This run uses the ASAP7 PDK with modified .lib files. The gates' delay, capacitance and power values were changed, so the results differ from those of the original ASAP7. The other PDK files (.lef, .gds, wire RC) are unchanged.

$ cat config.mk
export PLATFORM = asap7
export DESIGN_NAME = piso_serializer
export DESIGN_NICKNAME = d
export VERILOG_FILES = /design/src/rtl/base_pkg.sv /design/src/rtl/mod_counter.sv /design/src/rtl/piso_serializer.sv
export SDC_FILE = /design/constraint.sdc
export NUM_CORES = 1
export LEC_CHECK = 0
export BC_NLDM_LIB_FILES = /design/modified/asap7sc7p5t_AO_RVT_FF_nldm_211120.lib /design/modified/asap7sc7p5t_INVBUF_RVT_FF_nldm_220122.lib /design/modified/asap7sc7p5t_OA_RVT_FF_nldm_211120.lib /design/modified/asap7sc7p5t_SIMPLE_RVT_FF_nldm_211120.lib /design/modified/asap7sc7p5t_SEQ_RVT_FF_nldm_220123.lib
export BUFFER_PORTS_ARGS = -buffer_cell BUFx2_ASAP7_75t_R
export CAP_MARGIN = 20
export CELL_PAD_IN_SITES_DETAIL_PLACEMENT = 0
export CELL_PAD_IN_SITES_GLOBAL_PLACEMENT = 1
export CORE_MARGIN = 2
export CORE_UTILIZATION = 42
export CORNER = BC
export DETAILED_ROUTE_END_ITERATION = 8
export GPL_TIMING_DRIVEN = 0
export PLACE_DENSITY = 0.88
export SKIP_LAST_GASP = 1
export SYNTH_ARGS = -nofsm -noshare
export SYNTH_HDL_FRONTEND = slang
export SYNTH_SLANG_ARGS = --single-unit
$ cat constraint.sdc
# times in ps, capacitances in fF
create_clock -name i_clk -period 190 [get_ports i_clk]
set_input_delay 47.5 -clock i_clk [delete_from_list [all_inputs] [get_ports i_clk]]
set_output_delay 47.5 -clock i_clk [all_outputs]
set_load 0.5 [all_outputs]
$ cat src/rtl/base_pkg.sv
`default_nettype none
// ============================================================================
// Module   : base_pkg
// Brief    : Shared FSM state encoding and counter sizing for base components.
// Revision : 1.0
// ============================================================================
package base_pkg;

  typedef enum logic [0:0] {
    ST_IDLE  = 1'b0,
    ST_SHIFT = 1'b1
  } state_t;

  // Bits needed to count 0..modulus-1; never below one bit.
  function automatic int cnt_width(input int modulus);
    return (modulus <= 2) ? 1 : $clog2(modulus);
  endfunction

endpackage
`default_nettype wire

$ cat src/rtl/mod_counter.sv
`default_nettype none
// ============================================================================
// Module   : mod_counter
// Brief    : Modulo-MODULUS up-counter with enable, sync clear and terminal flag.
// Revision : 1.0
// ============================================================================
module mod_counter #(
  parameter int MODULUS = 8,
  parameter int CW      = 3
) (
  input  logic          i_clk,
  input  logic          i_rst,
  input  logic          i_en,
  input  logic          i_clr,
  output logic [CW-1:0] o_count,
  output logic          o_tc
);

  localparam logic [CW-1:0] c_TERM = CW'(MODULUS - 1);

  logic [CW-1:0] r_count;

  // Out-of-range values behave as terminal so the counter always recovers.
  assign o_tc    = (r_count >= c_TERM);
  assign o_count = r_count;

  always_ff @(posedge i_clk) begin
    if (i_rst) begin
      r_count <= '0;
    end else if (i_en) begin
      if (i_clr || o_tc) begin
        r_count <= '0;
      end else begin
        r_count <= r_count + CW'(1);
      end
    end
  end

endmodule
`default_nettype wire

$ cat src/rtl/piso_serializer.sv
`default_nettype none
// ============================================================================
// Module   : piso_serializer
// Brief    : Valid/ready word input, one framed serial bit per enabled clock.
// Revision : 1.0
// ============================================================================
module piso_serializer
  import base_pkg::*;
#(
  parameter int WIDTH     = 8,
  parameter bit MSB_FIRST = 1'b1
) (
  input  logic             i_clk,
  input  logic             i_rst,
  input  logic             i_en,
  input  logic [WIDTH-1:0] i_data,
  input  logic             i_valid,
  output logic             o_ready,
  output logic             o_sdata,
  output logic             o_svalid,
  output logic             o_first,
  output logic             o_last
);

  localparam int              c_CW      = cnt_width(WIDTH);
  localparam logic [c_CW-1:0] c_LAST_M1 = c_CW'(WIDTH - 2);

  state_t           r_state;
  state_t           w_state_nxt;
  logic [WIDTH-1:0] r_shreg;
  logic             r_sdata;
  logic             r_svalid;
  logic             r_first;
  logic             r_last;
  logic [c_CW-1:0]  w_count;
  logic             w_tc;
  logic             w_ready;
  logic             w_accept;
  logic             w_cnt_clr;
  logic             w_load_bit;
  logic [WIDTH-1:0] w_load_rest;
  logic             w_next_bit;
  logic [WIDTH-1:0] w_next_rest;

  assign w_ready   = i_en && !i_rst &&
                     ((r_state == ST_IDLE) || ((r_state == ST_SHIFT) && w_tc));
  assign w_accept  = i_valid && w_ready;
  assign w_cnt_clr = w_accept || (r_state == ST_IDLE);

  mod_counter #(
    .MODULUS (WIDTH),
    .CW      (c_CW)
  ) u_bit_cnt (
    .i_clk   (i_clk),
    .i_rst   (i_rst),
    .i_en    (i_en),
    .i_clr   (w_cnt_clr),
    .o_count (w_count),
    .o_tc    (w_tc)
  );

  // The shift register always holds the not-yet-sent bits aligned to the output end.
  generate
    if (MSB_FIRST) begin : g_msb_first
      assign w_load_bit  = i_data[WIDTH-1];
      assign w_load_rest = {i_data[WIDTH-2:0], 1'b0};
      assign w_next_bit  = r_shreg[WIDTH-1];
      assign w_next_rest = {r_shreg[WIDTH-2:0], 1'b0};
    end else begin : g_lsb_first
      assign w_load_bit  = i_data[0];
      assign w_load_rest = {1'b0, i_data[WIDTH-1:1]};
      assign w_next_bit  = r_shreg[0];
      assign w_next_rest = {1'b0, r_shreg[WIDTH-1:1]};
    end
  endgenerate

  always_comb begin
    w_state_nxt = r_state;
    if (w_accept) begin
      w_state_nxt = ST_SHIFT;
    end else if ((r_state == ST_SHIFT) && w_tc) begin
      w_state_nxt = ST_IDLE;
    end
  end

  always_ff @(posedge i_clk) begin
    if (i_rst) begin
      r_state <= ST_IDLE;
    end else if (i_en) begin
      r_state <= w_state_nxt;
    end
  end

  always_ff @(posedge i_clk) begin
    if (i_rst) begin
      r_shreg  <= '0;
      r_sdata  <= 1'b0;
      r_svalid <= 1'b0;
      r_first  <= 1'b0;
      r_last   <= 1'b0;
    end else if (i_en) begin
      if (w_accept) begin
        r_shreg  <= w_load_rest;
        r_sdata  <= w_load_bit;
        r_svalid <= 1'b1;
        r_first  <= 1'b1;
        r_last   <= 1'b0;
      end else if ((r_state == ST_SHIFT) && !w_tc) begin
        r_shreg  <= w_next_rest;
        r_sdata  <= w_next_bit;
        r_svalid <= 1'b1;
        r_first  <= 1'b0;
        r_last   <= (w_count == c_LAST_M1);
      end else begin
        r_sdata  <= 1'b0;
        r_svalid <= 1'b0;
        r_first  <= 1'b0;
        r_last   <= 1'b0;
      end
    end
  end

  assign o_ready  = w_ready;
  assign o_sdata  = r_sdata;
  assign o_svalid = r_svalid;
  assign o_first  = r_first;
  assign o_last   = r_last;

endmodule
`default_nettype wire

$ cat asap7_excerpts/config.mk
# Excerpt of asap7/config.mk
# A value set with ?= is a default, which the design's own settings replace.
export DONT_USE_CELLS          = *x1p*_ASAP7* *xp*_ASAP7*
export DONT_USE_CELLS          += SDF* ICG*
export IO_PLACER_H             ?= M4
export IO_PLACER_V             ?= M5
export PLACE_DENSITY ?= 0.60
export MIN_ROUTING_LAYER       ?= M2
export MIN_CLK_ROUTING_LAYER   ?= M4
export MAX_ROUTING_LAYER       ?= M7
$ cat asap7_excerpts/tech.lef
# Excerpt of asap7/lef/asap7_tech_1x_201209.lef
LAYER M2
  TYPE ROUTING ;
  DIRECTION HORIZONTAL ;
  WIDTH 0.018 ;
  PITCH 0.045 0.036 ;
END M2
LAYER M3
  TYPE ROUTING ;
  DIRECTION VERTICAL ;
  PITCH 0.036 ;
  WIDTH 0.018 ;
END M3
LAYER M4
  TYPE ROUTING ;
  DIRECTION HORIZONTAL ;
  PITCH 0.048 ;
  WIDTH 0.024 ;
END M4
LAYER M5
  TYPE ROUTING ;
  DIRECTION VERTICAL ;
  PITCH 0.048 ;
  WIDTH 0.024 ;
END M5
LAYER M6
  TYPE ROUTING ;
  DIRECTION HORIZONTAL ;
  PITCH 0.064 ;
  WIDTH 0.032 ;
END M6
LAYER M7
  TYPE ROUTING ;
  DIRECTION VERTICAL ;
  PITCH 0.064 ;
  WIDTH 0.032 ;
  TYPE ROUTING ;
  DIRECTION VERTICAL ;
END M7
# Excerpt of asap7/lef/asap7sc7p5t_28_R_1x_220121a.lef
SITE asap7sc7p5t
  CLASS CORE ;
  SIZE 0.054 BY 0.270 ;
END asap7sc7p5t
$ cat asap7_excerpts/setRC.tcl
# Excerpt of asap7/setRC.tcl
# Resistance in kohm and capacitance in fF, per um of wire. Final timing uses extracted values instead.
set_layer_rc -layer M2 -resistance 4.62311E-02 -capacitance 1.84542E-01
set_layer_rc -layer M3 -resistance 3.63251E-02 -capacitance 1.53955E-01
set_layer_rc -layer M4 -resistance 2.03083E-02 -capacitance 1.89434E-01
set_layer_rc -layer M5 -resistance 1.93005E-02 -capacitance 1.71593E-01
set_layer_rc -layer M6 -resistance 1.18619E-02 -capacitance 1.76146E-01
set_layer_rc -layer M7 -resistance 1.25311E-02 -capacitance 1.47030E-01
set_wire_rc -signal -resistance 3.23151E-02 -capacitance 1.73323E-01
set_wire_rc -clock -resistance 5.13971E-02 -capacitance 1.44549E-01
$ cat asap7_excerpts/modified/cells.lib
/* modified .lib (not the original values) */
/* Excerpt of the modified library that the flow read. Cells: for some kinds of gate, the type with
   the most instances after synthesis (run 1). Some cells of the worst setup path after synthesis
   (run 1) are included. Some of that path's arcs have their delay table, with only the index points
   near the path's slews and loads. The other tables are samples, cut to their first index points.
   Units and nominal conditions, the same in each file, are given once. Other cells, attributes and
   tables are omitted. */
/* /design/modified/asap7sc7p5t_AO_RVT_FF_nldm_211120.lib (modified) */
library (asap7sc7p5t_AO_RVT_FF_nldm_211120) {
  delay_model : table_lookup;
  capacitive_load_unit (1,ff);
  leakage_power_unit : "1pW";
  time_unit : "1ps";
  voltage_unit : "1V";
  nom_voltage : 0.77;
  lu_table_template (delay_template_7x7_x1) {
    variable_1 : input_net_transition;
    variable_2 : total_output_net_capacitance;
  }
  power_lut_template (power_template_7x7_x1) {
    variable_1 : input_transition_time;
    variable_2 : total_output_net_capacitance;
  }
  cell (AO21x1_ASAP7_75t_R) {
    area : 0.08748;
    leakage_power () {
      value : 82.0151;
    }
    pin (Y) {
      direction : output;
      function : "(A1 * A2) + (B)";
      timing () {
        related_pin : "A1";
        timing_sense : positive_unate;
        timing_type : combinational;
        cell_rise (delay_template_7x7_x1) {
          index_1 ("5, 10, 20");
          index_2 ("0.72, 1.44");
          values ( \
            "17.1046, 20.2601", \
            "18.3226, 21.4831", \
            "20.339, 23.5574" \
          );
        }
      }
      internal_power () {
        related_pin : "B";
        when : "(!A1 * !A2)";
        rise_power (power_template_7x7_x1) {
          index_1 ("5, 10");
          index_2 ("0.72, 1.44, 2.88");
          values ( \
            "0.0934222, 0.0978173, 0.101629", \
            "0.0889365, 0.092553, 0.096498" \
          );
        }
      }
    }
    pin (A1) {
      direction : input;
      capacitance : 0.719209;
    }
    pin (A2) {
      direction : input;
      capacitance : 0.735641;
    }
    pin (B) {
      direction : input;
      capacitance : 0.735977;
    }
  }
}
/* /design/modified/asap7sc7p5t_INVBUF_RVT_FF_nldm_220122.lib (modified) */
library (asap7sc7p5t_INVBUF_RVT_FF_nldm_211120) {
  lu_table_template (delay_template_7x7_x1) {
    variable_1 : input_net_transition;
    variable_2 : total_output_net_capacitance;
  }
  cell (BUFx2_ASAP7_75t_R) {
    area : 0.0729;
    leakage_power () {
      value : 71.3225;
    }
    pin (Y) {
      direction : output;
      function : "A";
    }
    pin (A) {
      direction : input;
      capacitance : 0.565501;
    }
  }
  cell (BUFx6f_ASAP7_75t_R) {
    area : 0.1458;
    pin (Y) {
      direction : output;
      function : "A";
      timing () {
        related_pin : "A";
        timing_sense : positive_unate;
        timing_type : combinational;
        cell_fall (delay_template_7x7_x1) {
          index_1 ("10, 20");
          index_2 ("2.88, 5.76");
          values ( \
            "16.7064, 18.7301", \
            "20.5508, 22.6059" \
          );
        }
      }
    }
    pin (A) {
      direction : input;
      capacitance : 1.3065;
    }
  }
  cell (INVx1_ASAP7_75t_R) {
    area : 0.04374;
    leakage_power () {
      value : 30.3331;
    }
    pin (Y) {
      direction : output;
      function : "!A";
      timing () {
        related_pin : "A";
        timing_sense : negative_unate;
        timing_type : combinational;
        cell_rise (delay_template_7x7_x1) {
          index_1 ("5, 10, 20");
          index_2 ("0.72, 1.44, 2.88");
          values ( \
            "4.94214, 6.82132, 10.5011", \
            "6.34855, 8.42151, 12.0847", \
            "8.33889, 11.0924, 15.4313" \
          );
        }
      }
    }
    pin (A) {
      direction : input;
      capacitance : 0.519624;
    }
  }
}
/* /design/modified/asap7sc7p5t_OA_RVT_FF_nldm_211120.lib (modified) */
library (asap7sc7p5t_OA_RVT_FF_nldm_211120) {
  lu_table_template (delay_template_7x7_x1) {
    variable_1 : input_net_transition;
    variable_2 : total_output_net_capacitance;
  }
  cell (OA211x2_ASAP7_75t_R) {
    area : 0.11664;
    pin (Y) {
      direction : output;
      function : "(A1 * B * C) + (A2 * B * C)";
      timing () {
        related_pin : "A2";
        timing_sense : positive_unate;
        timing_type : combinational;
        cell_fall (delay_template_7x7_x1) {
          index_1 ("20, 40");
          index_2 ("1.44, 2.88");
          values ( \
            "34.6017, 38.224", \
            "41.9312, 45.5239" \
          );
        }
      }
    }
    pin (A1) {
      direction : input;
      capacitance : 0.579048;
    }
    pin (A2) {
      direction : input;
      capacitance : 0.610348;
    }
    pin (B) {
      direction : input;
      capacitance : 0.467608;
    }
    pin (C) {
      direction : input;
      capacitance : 0.478569;
    }
  }
  cell (OA21x2_ASAP7_75t_R) {
    area : 0.10206;
    leakage_power () {
      value : 130.232;
    }
    pin (Y) {
      direction : output;
      function : "(A1 * B) + (A2 * B)";
    }
    pin (A1) {
      direction : input;
      capacitance : 0.661642;
    }
    pin (A2) {
      direction : input;
      capacitance : 0.693884;
    }
    pin (B) {
      direction : input;
      capacitance : 0.680863;
    }
  }
}
/* /design/modified/asap7sc7p5t_SIMPLE_RVT_FF_nldm_211120.lib (modified) */
library (asap7sc7p5t_SIMPLE_RVT_FF_nldm_250407) {
  lu_table_template (delay_template_7x7) {
    variable_1 : input_net_transition;
    variable_2 : total_output_net_capacitance;
  }
  power_lut_template (power_template_7x7) {
    variable_1 : input_transition_time;
    variable_2 : total_output_net_capacitance;
  }
  cell (AND3x1_ASAP7_75t_R) {
    area : 0.08748;
    cell_leakage_power : 55.4548;
    leakage_power () {
      value : 55.4548;
    }
    pin (Y) {
      direction : output;
      function : "(A * B * C)";
      timing () {
        related_pin : "A";
        timing_sense : positive_unate;
        timing_type : combinational;
        cell_rise (delay_template_7x7) {
          index_1 ("5, 10");
          index_2 ("0.72, 1.44");
          values ( \
            "15.2327, 17.7084", \
            "16.4471, 18.909" \
          );
        }
      }
    }
    pin (A) {
      direction : input;
      capacitance : 0.77092;
    }
    pin (B) {
      direction : input;
      capacitance : 0.722687;
    }
    pin (C) {
      direction : input;
      capacitance : 0.761592;
    }
  }
  cell (NAND2x1_ASAP7_75t_R) {
    area : 0.08748;
    cell_leakage_power : 54.7671;
    leakage_power () {
      value : 54.7671;
    }
    pin (Y) {
      direction : output;
      function : "(!A) + (!B)";
      timing () {
        related_pin : "A";
        timing_sense : negative_unate;
        timing_type : combinational;
        cell_rise (delay_template_7x7) {
          index_1 ("5, 10, 20");
          index_2 ("0.72, 1.44, 2.88");
          values ( \
            "6.1264, 7.70819, 10.7829", \
            "7.42124, 9.01248, 12.1082", \
            "9.7125, 11.6058, 14.8236" \
          );
        }
      }
    }
    pin (A) {
      direction : input;
      capacitance : 1.23004;
    }
    pin (B) {
      direction : input;
      capacitance : 1.23183;
    }
  }
  cell (NOR2x1_ASAP7_75t_R) {
    area : 0.08748;
    cell_leakage_power : 26.1476;
    leakage_power () {
      value : 26.1476;
    }
    pin (Y) {
      direction : output;
      function : "(!A * !B)";
      internal_power () {
        related_pin : "B";
        rise_power (power_template_7x7) {
          index_1 ("5, 10, 20");
          index_2 ("0.72, 1.44");
          values ( \
            "0.326355, 0.333897", \
            "0.31797, 0.324224", \
            "0.316488, 0.319661" \
          );
        }
      }
    }
    pin (A) {
      direction : input;
      capacitance : 1.27464;
    }
    pin (B) {
      direction : input;
      capacitance : 1.2919;
    }
  }
  cell (NOR3x2_ASAP7_75t_R) {
    area : 0.2916;
    pin (Y) {
      direction : output;
      function : "(!A * !B * !C)";
      timing () {
        related_pin : "B";
        timing_sense : negative_unate;
        timing_type : combinational;
        cell_fall (delay_template_7x7) {
          index_1 ("10, 20, 40");
          index_2 ("2.88, 5.76, 11.52");
          values ( \
            "17.6564, 22.9807, 33.2826", \
            "21.9756, 27.5695, 37.9695", \
            "28.1462, 35.3985, 47.2862" \
          );
        }
      }
    }
    pin (A) {
      direction : input;
      capacitance : 3.39355;
    }
    pin (B) {
      direction : input;
      capacitance : 3.31746;
    }
    pin (C) {
      direction : input;
      capacitance : 3.0793;
    }
  }
  cell (OR5x1_ASAP7_75t_R) {
    area : 0.11664;
    cell_leakage_power : 54.4516;
    leakage_power () {
      value : 54.4516;
    }
    pin (Y) {
      direction : output;
      function : "(A) + (B) + (C) + (D) + (E)";
      timing () {
        related_pin : "A";
        timing_sense : positive_unate;
        timing_type : combinational;
        cell_rise (delay_template_7x7) {
          index_1 ("5, 10, 20");
          index_2 ("0.72, 1.44");
          values ( \
            "11.0806, 13.0603", \
            "12.4847, 14.4642", \
            "14.8073, 16.808" \
          );
        }
      }
    }
    pin (A) {
      direction : input;
      capacitance : 0.465219;
    }
    pin (B) {
      direction : input;
      capacitance : 0.428432;
    }
    pin (C) {
      direction : input;
      capacitance : 0.426789;
    }
    pin (D) {
      direction : input;
      capacitance : 0.427122;
    }
    pin (E) {
      direction : input;
      capacitance : 0.460552;
    }
  }
}
/* /design/modified/asap7sc7p5t_SEQ_RVT_FF_nldm_220123.lib (modified) */
library (asap7sc7p5t_SEQ_RVT_FF_nldm_220123) {
  lu_table_template (delay_template_7x7) {
    variable_1 : input_net_transition;
    variable_2 : total_output_net_capacitance;
  }
  power_lut_template (passive_power_template_7x1) {
    variable_1 : input_transition_time;
  }
  cell (DFFHQNx1_ASAP7_75t_R) {
    area : 0.2916;
    leakage_power () {
      value : 87.4048;
    }
    pin (QN) {
      direction : output;
      function : "IQN";
      timing () {
        related_pin : "CLK";
        timing_sense : non_unate;
        timing_type : rising_edge;
        cell_rise (delay_template_7x7) {
          index_1 ("5, 10");
          index_2 ("5.76, 11.52");
          values ( \
            "39.7701, 52.058", \
            "40.9712, 53.2691" \
          );
        }
      }
    }
    pin (CLK) {
      direction : input;
      capacitance : 0.584651;
      internal_power () {
        when : "(!D * !QN)";
        fall_power (passive_power_template_7x1) {
          index_1 ("5, 10");
          values ( \
            "0.562052, 0.557515" \
          );
        }
      }
    }
    pin (D) {
      direction : input;
      capacitance : 0.695912;
    }
    ff (IQN,IQNN) {
      clocked_on : "CLK";
      next_state : "!D";
    }
  }
}
Results with the modified .lib:
# Word-level counts from Yosys, hierarchy flattened
# Index checks and enable logic that the tools add are counted.
[totals] reg_bits=16 input_bits=12 out_inout_bits=5 elab_cells=37
[classes] n_addsub=1 magnitude_cmp=1 eq_ne=1 n_mux=12 n_bitwise=1 reduce_logical=14
[op_table] cell="$mux 8" n=2
[op_table] cell="$mux 1" n=9
[op_table] cell="$logic_and 1x1->1" n=5
[op_table] cell="$reduce_and 2->1" n=2
[op_table] cell="$reduce_bool 2->1" n=2
[op_table] cell="$add 3x1->3 const B" n=1
[op_table] cell="$eq 3x3->1 const B" n=1
[op_table] cell="$ge 3x3->1 const B" n=1
[op_table] cell="$logic_or 1x1->1" n=3
[op_table] cell="$mux 3" n=1
[op_table] cell="$logic_not 1->1" n=2
[op_table] cell="$not 1->1" n=1

# Logic depth before layout (Yosys ltp)
# Gate-level depths: netlist (run 1).
[depth] ltp_word=8 depth_mapped=5 depth_no_buf=4

# Cells and area by module
# From an unflattened synthesis (run 1), not the netlist that was laid out.
[unflattened] hier_cells=91 hier_area_um2=11.708
[modules_own_cells] mod="piso_serializer" instances=1 cells_each=71 area_each_um2=9.273 seq_area_each_um2=3.499
[modules_own_cells] mod="mod_counter" instances=1 cells_each=20 area_each_um2=2.435 seq_area_each_um2=0.875

# Worst setup path before layout (run 1)
# OpenSTA, ideal clock, no wires.
[synth_timing] path_type="reg2out" startpoint="register u_bit_cnt.r_count[1], in the netlist u_bit_cnt.o_count[1]" endpoint="output o_ready" t_arrival_ps=124.0 required_ps=142.5 slack_ps=18.5 path_stages_with_launch=4 n_path_buf=1 cell_sequence="DFFHQNx1 > NOR3x2 > OA211x2 > BUFx6f"
[synth_between] elab_chain_len=4
[synth_lines] element="start: declaration" line_no="mod_counter.sv:21" text="logic [CW-1:0] r_count;"
[synth_lines] element="start signal: assignment" line_no="mod_counter.sv:34" text="r_count <= r_count + CW'(1);"
[synth_lines] element="$ge 3x3->1" line_no="mod_counter.sv:24" text="assign o_tc = (r_count >= c_TERM);"
[synth_lines] element="$logic_and 1x1->1" line_no="piso_serializer.sv:46" text="((r_state == ST_IDLE) || ((r_state == ST_SHIFT) && w_tc));"
[synth_lines] element="$logic_or 1x1->1" line_no="piso_serializer.sv:46"
[synth_lines] element="$logic_and 1x1->1" line_no="piso_serializer.sv:45" text="assign w_ready = i_en && !i_rst &&"
[synth_lines] element="end: declaration" line_no="piso_serializer.sv:18" text="output logic o_ready,"
# Every way passes these cells.

# Final worst setup path (run 1)
[layout_timing] startpoint="register u_bit_cnt.r_count[2], in the netlist u_bit_cnt.o_count[2]" endpoint="output o_ready"
# The elaborated chain is that of the path after synthesis.

# The excerpt's cells in the synthesized netlist (run 1)
[synth_cells_by_type] cell="DFFHQNx1" n=15 area_um2=4.374
[synth_cells_by_type] cell="INVx1" n=11 area_um2=0.481
[synth_cells_by_type] cell="AO21x1" n=10 area_um2=0.875
[synth_cells_by_type] cell="NOR2x1" n=10 area_um2=0.875
[synth_cells_by_type] cell="OA21x2" n=8 area_um2=0.816
[synth_cells_by_type] cell="OA211x2" n=3 area_um2=0.350
[synth_cells_by_type] cell="BUFx2" n=3 area_um2=0.219
[synth_cells_by_type] cell="OR5x1" n=2 area_um2=0.233
[synth_cells_by_type] cell="AND3x1" n=2 area_um2=0.175
[synth_cells_by_type] cell="NOR3x2" n=1 area_um2=0.292
[synth_cells_by_type] cell="BUFx6f" n=1 area_um2=0.146
[synth_cells_by_type] cell="NAND2x1" n=1 area_um2=0.087
[synth_cells_by_type] cell="other types (9)" n=15 area_um2=2.362
[synth_cells_by_type] cell="total" n=82 area_um2=11.285

# Slew, load and delay along the worst setup path after synthesis (run 1)
# OpenSTA, ideal clock, no wires.
[synth_path_start] path_type="reg2out" launch_clock_arrival_ps=0.0
[synth_arcs] cell="DFFHQNx1" arc="CLK->QN" edges="rise->rise" in_slew_ps=0.0 fanout=6 load_cap_fF=6.57 cell_delay_ps=40.3
[synth_arcs] cell="NOR3x2" arc="B->Y" edges="rise->fall" in_slew_ps=35.8 fanout=4 load_cap_fF=3.05 cell_delay_ps=27.3
[synth_arcs] cell="OA211x2" arc="A2->Y" edges="fall->fall" in_slew_ps=31.1 fanout=1 load_cap_fF=1.30 cell_delay_ps=38.3
[synth_arcs] cell="BUFx6f" arc="A->Y" edges="fall->fall" in_slew_ps=14.2 fanout=3 load_cap_fF=2.53 cell_delay_ps=18.1
[synth_path_end] t_arrival_ps=124.0 required_ps=142.5 slack_ps=18.5

Results with the modified .lib:
==> impl_metrics.py, run 1 <==
metrics = {
    "run_status": {
        "outcome": "complete, but fails checks",
        "violations": "setup timing",
    },
    "placed_design": {
        "io_buffers": 16,
        "dp_hpwl_um": 162,
        "dp.cells": 134,
        "gp_congestion": 0.467,
        "dp_slack_ps": -9.97,
        "placed_area_um2": 13.5,
    },
    "hold_path": {
        "hold-path-endpoint": "r_shreg[6]",
        "min_from": "i_data[5]",
        "min_path_type": "input pin to flip-flop",
        "holdPathStages": 3,
    },
    "yosys": {
        "synth_top_area_cell": "DFFHQNx1",
        "synth_cell_types": 21,
        "synthAdderAreaFrac_pct": 0,
        "yosysSeqAreaShare_pct": 38.8,
        "avgSynthCellArea_um2": 0.138,
        "synth_comb_area_leader": "compound AO/OA/AOI/OAI gates",
        "yosys-top-cells-area": "DFFHQNx1, AOI221x1, AO21x1",
        "synth-compound-area-share_pct": 34.0,
        "ys_ff_latch": 15,
        "yosys_warnings": 1,
        "syn_nets": 94,
        "syn_area_um2": 11.3,
        "synth_top_area_share_pct": 38.8,
        "synth-simple-area-share_pct": 19.8,
        "synth_xor_area_share_pct": 0,
        "synth_cells": 82,
    },
    "detailed_routing": {
        "postRouteAntennaNets": 0,
        "route.vias.total": 803,
        "wl_m2_um": 87,
        "drt-initial-drc-count": 15,
        "routedWlPerCell_um": 1.48,
        "dr_wl_m4_um": 13,
        "routed_wl_um": 210,
        "dr_wl_m3_um": 93,
        "first_pass_iters": 2,
        "drc_errors": 0,
        "routed_via_density": 5.65,
    },
    "floorplanning": {
        "die_w_um": 9.18,
        "die_h_um": 9.18,
        "dieArea_um2": 84.3,
        "io_pins": 17,
        "coreArea_um2": 24.9,
        "num_rows": 18,
        "start_util_pct": 45.3,
    },
    "cts": {
        "cts_root_buf": "BUFx2",
        "cts_inserted_buffers": 3,
        "cts_tree": "done",
        "clk_pin_slew_ps": 26,
        "cts_buffer_depth": 2,
        "clock-sinks": 15,
        "cts_hold_buf": 0,
        "clk_latency_ps": 41,
        "h-tree-depth": 1,
    },
    "setup_path": {
        "crit_fanout": 2,
        "end_kind": "output port",
        "rr_endpoint": "r_shreg[7]",
        "slowest_delay_ps": 39,
        "startpoint_type": "flip-flop",
        "crit_slowest_cell": "DFFHQNx2",
        "crit_path_cell_trace": "NOR3x2 -> OA211x2 -> BUFx3",
        "critPathKind": "flip-flop to output port",
        "r2r-start": "u_bit_cnt.o_count[2]",
        "reg2reg_slack_ps": 19,
        "crit_arrival_ps": 153,
        "critPathRequiredTime_ps": 143,
        "reg2reg_depth": 5,
    },
    "global_routing": {
        "grtUsageTotal_pct": 3.16,
        "grt_pass1_wl_um": 355,
        "first_global_vias": 801,
        "grt-ovfl-total": 0,
        "grt_max_degree": 11,
    },
    "cells_and_area": {
        "final_cells": 142,
        "final_cell_mix": "BUFx2, DFFHQNx1, INVx1",
        "syn_to_final_growth_pct": 25.6,
        "fill_cells": 143,
        "finalNetCount": 119,
        "final_area_um2": 14.2,
        "layout-drive-gt1-share_pct": 45.3,
        "fin_util_pct": 56.8,
        "final_common_cell": "BUFx2",
        "num_antenna_cells": 0,
    },
    "pwr": {
        "power_mw": 0.206,
        "powerDensity_nw_per_um2": 14500,
        "ir_drop_mv": 6.49,
        "power.leakage_nw": 5.96,
    },
    "sta": {
        "fin_crit_sh_pct": 105,
        "setup_viol": 1,
        "fin_skew_ps": 2.87,
        "setup_tns_ps": -10.4,
        "setup_ws_ps": -10.4,
        "worst_slew_pin_slew_ps": 47.8,
        "fin_hold_ws_ps": 37.0,
        "fmax_mhz": 4990,
        "drv_slew": 0,
        "finalHoldViolCount": 0,
        "period_needed_ps": 200,
        "grt_setup_unrepaired": "true",
        "max_slew_margin_pct": 85.1,
    },
    "run": {
        "maxCapViolCount": 0,
    },
}
==> how the worst max path moves through the flow <==
stage,start,endpoint,depth (start not counted)
after floorplan,u_bit_cnt.o_count[1],o_ready,3
after global placement,i_rst,o_ready,5
after detailed placement,i_rst,o_ready,5
after CTS,u_bit_cnt.o_count[1],o_ready,3
after global routing,u_bit_cnt.o_count[2],o_ready,3
final,u_bit_cnt.o_count[2],o_ready,3
==> cell usage after synthesis <==
master	number
AND2x2	1
AND2x4	1
AND3x1	2
AND4x1	1
AO21x1	10
AOI21x1	2
AOI221x1	6
BUFx2	3
BUFx6f	1
DFFHQNx1	15
INVx1	11
NAND2x1	1
NOR2x1	10
NOR2x2	1
NOR3x2	1
OA211x2	3
OA21x2	8
OA31x2	1
OAI21x1	1
OR2x2	1
OR5x1	2
==> area by class of cell <==
| class | instances | area [um2] | area share, % |
|---|---|---|---|
| inverter | 11 | 0.481 | 3.40 |
| timing repair buffer | 21 | 1.62 | 11.4 |
| sequential | 15 | 4.42 | 31.2 |
| clock buffer | 4 | 0.321 | 2.26 |
| buffer | 3 | 0.219 | 1.54 |
| multi-input combinational | 52 | 6.07 | 42.8 |
| tap | 36 | 1.05 | 7.41 |
==> cells by family (layout without fill, tap and decap cells) <==
kind of cell,after synthesis,in the layout
AOI/OAI and AO/OA,31,31
and+or+nand+nor,21,21
DFF,15,15
buffers and inverters,15,39
==> registers in the layout, summed over array words and instances (netlist names) <==
| signal | cells |
|---|---|
| o_last | 1 |
| r_shreg | 7 |
| r_state | 1 |
| o_svalid | 1 |
| u_bit_cnt.o_count | 3 |
| o_sdata | 1 |
| o_first | 1 |
==> metal layers <==
metal  global-route usage (%)  share of wire (%)  vias up
M1                          -                  -      335
M2                       6.74                 41      422
M3                       5.26                 44       31
M4                       1.94                6.2       15
M5                       1.63                7.1        0
M6                          0                  0        0
M7                          0                  0        -
==> where the power goes <==
part | total (mW) | internal (mW) | switching, mW
clock network | 0.0620 | 0.0212 | 0.0407
registers | 0.105 | 0.0983 | 0.00652
logic | 0.0388 | 0.0139 | 0.0249
==> critical path: cells and delay by family, from the launching register on <==
kind | cells | cell delay (ps)
buf+inv | 1 | 18
simple gates | 1 | 20
flops | 1 | 39
compound gates | 1 | 34
==> timing repair <==
action                                  4_1_cts  5_1_grt
setup buffers                                 4        1
cloned                                        0        0
pin swaps                                     2        1
endpoints found under the setup margin        1        1
resized for setup                             4        0
Power figures use the tool's default switching activity.
==> inputs of run 2 (changes only) <==
Settings changed: CORE_ASPECT_RATIO set to 0.8, SYNTH_HIERARCHICAL set to 1, SYNTH_MINIMUM_KEEP_SIZE set to 0.
Results with the modified .lib:
==> run 2 against run 1 <==
Effect of this change:
- the flow still finishes with violations (setup timing)
- largest cell class unchanged
- clock skew increased by 0.23 ps
- final cell count increased by 6.3%
- worst setup slack got worse by 3.7 ps
- final area increased by 6.7%
- die area increased by 2.4%
- core utilization increased by 3.2 points
- sequential power about the same
- clock power decreased by 2%
- flip-flop and latch count unchanged
- routed wire length increased by 11%
==> impl_metrics.py, run 2 <==
metrics = {
    "cells_and_area": {
        "syn_to_final_growth_pct": 29.1,
        "layout-drive-gt1-share_pct": 52.1,
        "finalNetCount": 132,
        "num_antenna_cells": 0,
        "final_cell_mix": "BUFx2, INVx1, DFFHQNx1",
        "fill_cells": 142,
        "final_common_cell": "BUFx2",
        "top_register": "r_shreg",
        "largest_reg_flops": 7,
    },
    "pwr": {
        "p_int_mw": 0.132,
        "ir_drop_mv": 5.93,
        "power_switching_mw": 0.0755,
        "p_clk_share_pct": 29.3,
        "p_sw_share_pct": 36.4,
        "p_seq_share_pct": 49.2,
        "combinationalPowerShare_pct": 21.5,
        "power_mw": 0.208,
        "powerDensity_nw_per_um2": 13700,
        "power.leakage_nw": 7.50,
    },
    "yosys": {
        "synth_top_area_share_pct": 37.4,
        "synth_top_area_cell": "DFFHQNx1",
        "synth_cell_types": 25,
        "synth_most_common_cell": "INVx1",
        "synth_cells": 91,
        "syn_nets": 103,
        "avgSynthCellArea_um2": 0.129,
        "async_flop_share_pct": 0,
        "ys_ff_latch": 15,
        "synthTopCellsByCount": "INVx1, DFFHQNx1, OA211x2, OR2x2, AOI221x1",
        "yosysSeqAreaShare_pct": 37.4,
        "synth_flop_cell": "DFFHQNx1",
        "yosys_warnings": 33,
        "syn_area_um2": 11.7,
        "yosys-top-cells-area": "DFFHQNx1, AOI221x1, OA211x2",
    },
    "floorplanning": {
        "io_pins": 17,
        "dieArea_um2": 86.4,
        "num_rows": 16,
        "coreArea_um2": 25.2,
        "start_util_pct": 46.5,
        "die_h_um": 8.72,
        "die_w_um": 9.90,
    },
    "cts": {
        "clk_latency_ps": 42,
        "clk_pin_slew_ps": 28,
        "h-tree-depth": 1,
        "cts_buffer_depth": 2,
        "cts_hold_buf": 0,
        "cts_root_buf": "BUFx2",
        "clock-sinks": 15,
        "cts_tree": "done",
        "cts_inserted_buffers": 3,
    },
    "global_routing": {
        "grtUsageTotal_pct": 3.56,
        "first_global_vias": 878,
        "grt-ovfl-total": 0,
        "grt_max_degree": 11,
        "grt_pass1_wl_um": 398,
    },
    "setup_path": {
        "startpoint_type": "flip-flop",
        "r2r-start": "u_bit_cnt/o_count[0]",
        "reg2reg_depth": 6,
        "slowest_delay_ps": 36,
        "end_kind": "output port",
        "crit_slowest_cell": "DFFHQNx2",
        "rr_endpoint": "r_shreg[2]",
        "crit_fanout": 3,
        "crit_arrival_ps": 157,
        "reg2reg_slack_ps": -4,
        "critPathRequiredTime_ps": 143,
        "crit_path_cell_trace": "OR3x1 -> INVx2 -> OR2x6 -> AND3x1 -> BUFx3",
        "critPathKind": "flip-flop to output port",
    },
    "run_status": {
        "violations": "setup timing",
        "outcome": "complete, but fails checks",
    },
    "placed_design": {
        "io_buffers": 16,
        "gp_congestion": 0.473,
        "dp_hpwl_um": 179,
    },
    "hold_path": {
        "hold-path-endpoint": "r_shreg[1]",
        "min_path_type": "input pin to flip-flop",
        "holdPathStages": 3,
        "min_from": "i_data[0]",
    },
    "detailed_routing": {
        "drc_errors": 0,
        "routedWlPerCell_um": 1.55,
        "routed_wl_um": 234,
        "postRouteAntennaNets": 0,
        "routed_via_density": 5.93,
        "route.vias.total": 895,
        "first_pass_iters": 3,
        "drt-initial-drc-count": 20,
    },
    "sta": {
        "drv_slew": 0,
        "fin_hold_ws_ps": 26.7,
        "setup_viol": 4,
        "finalHoldViolCount": 0,
        "setup_ws_ps": -14.1,
        "fmax_mhz": 4900,
        "fin_crit_sh_pct": 107,
        "fin_skew_ps": 3.10,
        "max_slew_margin_pct": 84.7,
        "grt_setup_unrepaired": "true",
        "period_needed_ps": 204,
        "worst_slew_pin_slew_ps": 49.1,
    },
    "run": {
        "maxCapViolCount": 0,
    },
}
==> run 2: logic make-up after synthesis <==
| family | count (synthesis) | share of synthesized area [%] |
|---|---|---|
| AND/OR/NAND/NOR | 26 | 22.0 |
| flip-flops | 15 | 37.4 |
| buffers and inverters | 23 | 9.71 |
| AO/OA/AOI/OAI | 27 | 30.9 |
==> run 2: routing by layer <==
metal / GRT usage [%] / routed length (um) / vias to the layer above
M2: 7.30 / 92 / 470
M5: 1.90 / 16 / 0
M7: 0 / 0 / -
M4: 2.13 / 19 / 14
M3: 6.26 / 105 / 41
M6: 0 / 0 / 0
M1: - / - / 370
==> run 2: timing repair <==
action                     in CTS  in global routing
pin swaps                       2                  2
setup buffers                   7                  1
gates resized for setup         6                  0
setup endpoints to repair      10                  8
==> run 2: stage by stage <==
stage	setup TNS, ps	instance area [um2]	utilization, %	cells	setup slack (ps)
floorplan	-13.9	11.8	-	91	-11.2
global placement	-221	13.9	55.3	139	-39.3
detailed placement	-232	13.9	55.3	139	-40.0
CTS	-20.3	15.0	59.7	150	-15.2
global route	-64.0	15.1	60.0	151	-21.1
finish	-21.3	15.1	60.0	151	-14.1
==> run 2: worst max-delay path by stage <==
stage | depth (start not counted) | from | to | slack [ps]
floorplan | 8 | u_bit_cnt/o_count[0] | u_bit_cnt/o_count[2] | -11
global placement | 7 | i_en | u_bit_cnt/o_count[2] | -39
detailed placement | 7 | i_en | u_bit_cnt/o_count[2] | -40
CTS | 5 | u_bit_cnt/o_count[0] | o_ready | -15
global route | 5 | u_bit_cnt/o_count[0] | o_ready | -21
finish | 5 | u_bit_cnt/o_count[0] | o_ready | -14
==> run 2: worst max-delay path, delay by kind of cell, from the launching register on <==
kind | cells | cell delay (ps)
DFF | 1 | 36
buffers and inverters | 2 | 25
and+or+nand+nor | 3 | 52
==> run 2: final cells by class <==
cell class	instances	area (um2)	share of cell area, %
multi-input combinational	53	6.31	41.8
sequential	15	4.39	29.0
timing repair buffer	24	1.94	12.8
tap	32	0.933	6.17
inverter	20	0.919	6.08
buffer	3	0.321	2.12
clock buffer	3	0.219	1.45
clock inverter	1	0.0875	0.579
==> run 2: power by group through the flow <==
stage / clock network, mW / registers [mW] / logic [mW]
2_1_floorplan: 0 / 0.106 / 0.0313
3_3_place_gp: 0 / 0.106 / 0.0407
3_5_place_dp: 0 / 0.106 / 0.0414
4_1_cts: 0.0624 / 0.102 / 0.0448
5_1_grt: 0.0668 / 0.102 / 0.0468
6_report: 0.0608 / 0.102 / 0.0447
==> inputs of run 3 (changes only) <==
Settings changed: CORE_MARGIN 2 to 0.75, CORE_UTILIZATION 42 to 44, CTS_BUF_LIST set to BUFx2_ASAP7_75t_R, PLACE_DENSITY 0.88 to 0.92.
Results with the modified .lib:
==> run 3 against run 2 <==
Effect of this change:
- the flow still finishes with violations (setup timing)
- routed wire length down 15%
- largest power group unchanged
- clock power down 5.8%
- largest cell class unchanged
- flip-flop and latch count unchanged
- count of clock-buffer cells in the layout up 1
- sequential share of layout area up 0.20 points
- highest routed layer unchanged
- final cell count down 0.66%
- global-route usage up 2.8 points
- core utilization up 0.72 points
==> impl_metrics.py, run 3 (synthesized netlist as in run 2, its figures left out) <==
metrics = {
    "run_status": {
        "outcome": "complete, but fails checks",
        "violations": "setup timing",
    },
    "floorplanning": {
        "num_rows": 16,
        "io_pins": 17,
        "dieArea_um2": 44.4,
        "start_util_pct": 47.3,
        "die_h_um": 6.11,
        "coreArea_um2": 24.7,
        "die_w_um": 7.27,
    },
    "setup_path": {
        "crit_arrival_ps": 154,
        "r2r-start": "u_bit_cnt/o_count[0]",
        "slowest_delay_ps": 35,
        "end_kind": "output port",
        "cp.depth": 5,
        "startpoint_type": "flip-flop",
        "crit_path_start": "u_bit_cnt/o_count[0]",
        "critPathRequiredTime_ps": 143,
        "critPathBufInv": 2,
        "reg2reg_depth": 6,
        "crit_slowest_cell": "DFFHQNx2",
        "crit_fanout": 3,
        "crit_path_cell_trace": "OR3x1 -> INVx2 -> OR2x6 -> AND3x1 -> BUFx3",
        "cp_top_family": "simple AND/OR/NAND/NOR gates",
        "critPathKind": "flip-flop to output port",
    },
    "sta": {
        "fin_crit_sh_pct": 106,
        "fin_skew_ps": 3.29,
        "drv_slew": 0,
        "setup_tns_ps": -17.4,
        "setup_viol": 5,
        "fmax_mhz": 4950,
        "fin_hold_ws_ps": 27.3,
        "max_slew_margin_pct": 84.7,
        "setup_ws_ps": -11.8,
        "period_needed_ps": 202,
        "grt_setup_unrepaired": "true",
        "worst_slew_pin_slew_ps": 48.8,
        "finalHoldViolCount": 0,
    },
    "cts": {
        "cts_inserted_buffers": 3,
        "cts_tree": "done",
        "clk_latency_ps": 41,
        "cts_hold_buf": 0,
        "h-tree-depth": 1,
        "clk_pin_slew_ps": 26,
        "cts_root_buf": "BUFx2",
        "clock-sinks": 15,
        "cts_buffer_depth": 2,
    },
    "cells_and_area": {
        "final_area_um2": 15.0,
        "layout-drive-gt1-share_pct": 51.7,
        "final_cells": 150,
        "num_antenna_cells": 0,
        "largest_reg_flops": 7,
        "top_register": "r_shreg",
        "final_cell_mix": "BUFx2, INVx1, DFFHQNx1",
        "fin_util_pct": 60.7,
        "finalNetCount": 131,
        "syn_to_final_growth_pct": 28.3,
        "final_common_cell": "BUFx2",
    },
    "detailed_routing": {
        "first_pass_iters": 2,
        "routed_wl_um": 200,
        "drc_errors": 0,
        "postRouteAntennaNets": 0,
        "routedWlPerCell_um": 1.33,
        "drt-initial-drc-count": 31,
        "routed_via_density": 5.97,
        "route.vias.total": 896,
    },
    "placed_design": {
        "gp_congestion": 0.513,
        "dp.cells": 139,
        "dp_slack_ps": -40.6,
        "dp_hpwl_um": 142,
        "io_buffers": 16,
        "placed_area_um2": 13.9,
    },
    "hold_path": {
        "min_from": "i_data[0]",
        "min_path_type": "input pin to flip-flop",
        "holdPathStages": 3,
    },
    "run": {
        "maxCapViolCount": 0,
    },
    "pwr": {
        "ir_drop_mv": 5.79,
        "power.leakage_nw": 7.40,
        "powerDensity_nw_per_um2": 13500,
        "power_mw": 0.203,
    },
    "global_routing": {
        "grt_max_degree": 11,
        "grtUsageTotal_pct": 6.36,
        "grt_pass1_wl_um": 343,
        "grt-ovfl-total": 0,
        "first_global_vias": 817,
    },
}
run 3: changes by cell type in the layout (fill, tap and decap cells not counted):
cell	change
BUFx2	+1
BUFx3	-1
INVx4	-1
run 3: metal layers:
layer | global-route usage, % | wire length [um] | vias up
M1 | - | - | 368
M2 | 15.3 | 89 | 469
M3 | 11.0 | 85 | 45
M4 | 3.40 | 18 | 14
M5 | 1.69 | 7 | 0
M6 | 0 | 0 | 0
M7 | 0 | 0 | -
run 3: what timing repair did:
action	4_1_cts	5_1_grt
pin swaps	1	2
resized for setup	6	0
setup buffers	6	1
hold endpoints to repair	0	0
endpoints found under the setup margin	9	8
run 3: final cells by class:
| cell class | count | area, um2 |
|---|---|---|
| flip-flops and latches | 15 | 4.39 |
| multi-input cells | 53 | 6.31 |
| fillers | 132 | 9.71 |
| repair buffers | 23 | 1.85 |
| clock buffers | 4 | 0.292 |
| well taps | 32 | 0.933 |
| plain buffers | 3 | 0.321 |
| inverters | 20 | 0.919 |
run 3: worst min-delay path, stage by stage:
cell	delay [ps]
BUFx2	14
NAND2x1	7
AOI21x1	10
run 3: final timing paths:
check	end	slack, ps
worst max register to register	r_shreg[2]	-2
worst min-delay path	r_shreg[1]	27
worst max-delay path	o_ready	-12
worst min register to register	o_svalid	41
run 3: where the power goes:
| group | internal [mW] | switching [mW] |
|---|---|---|
| Clock | 0.0176 | 0.0396 |
| Combinational | 0.0183 | 0.0255 |
| Sequential | 0.0975 | 0.00440 |
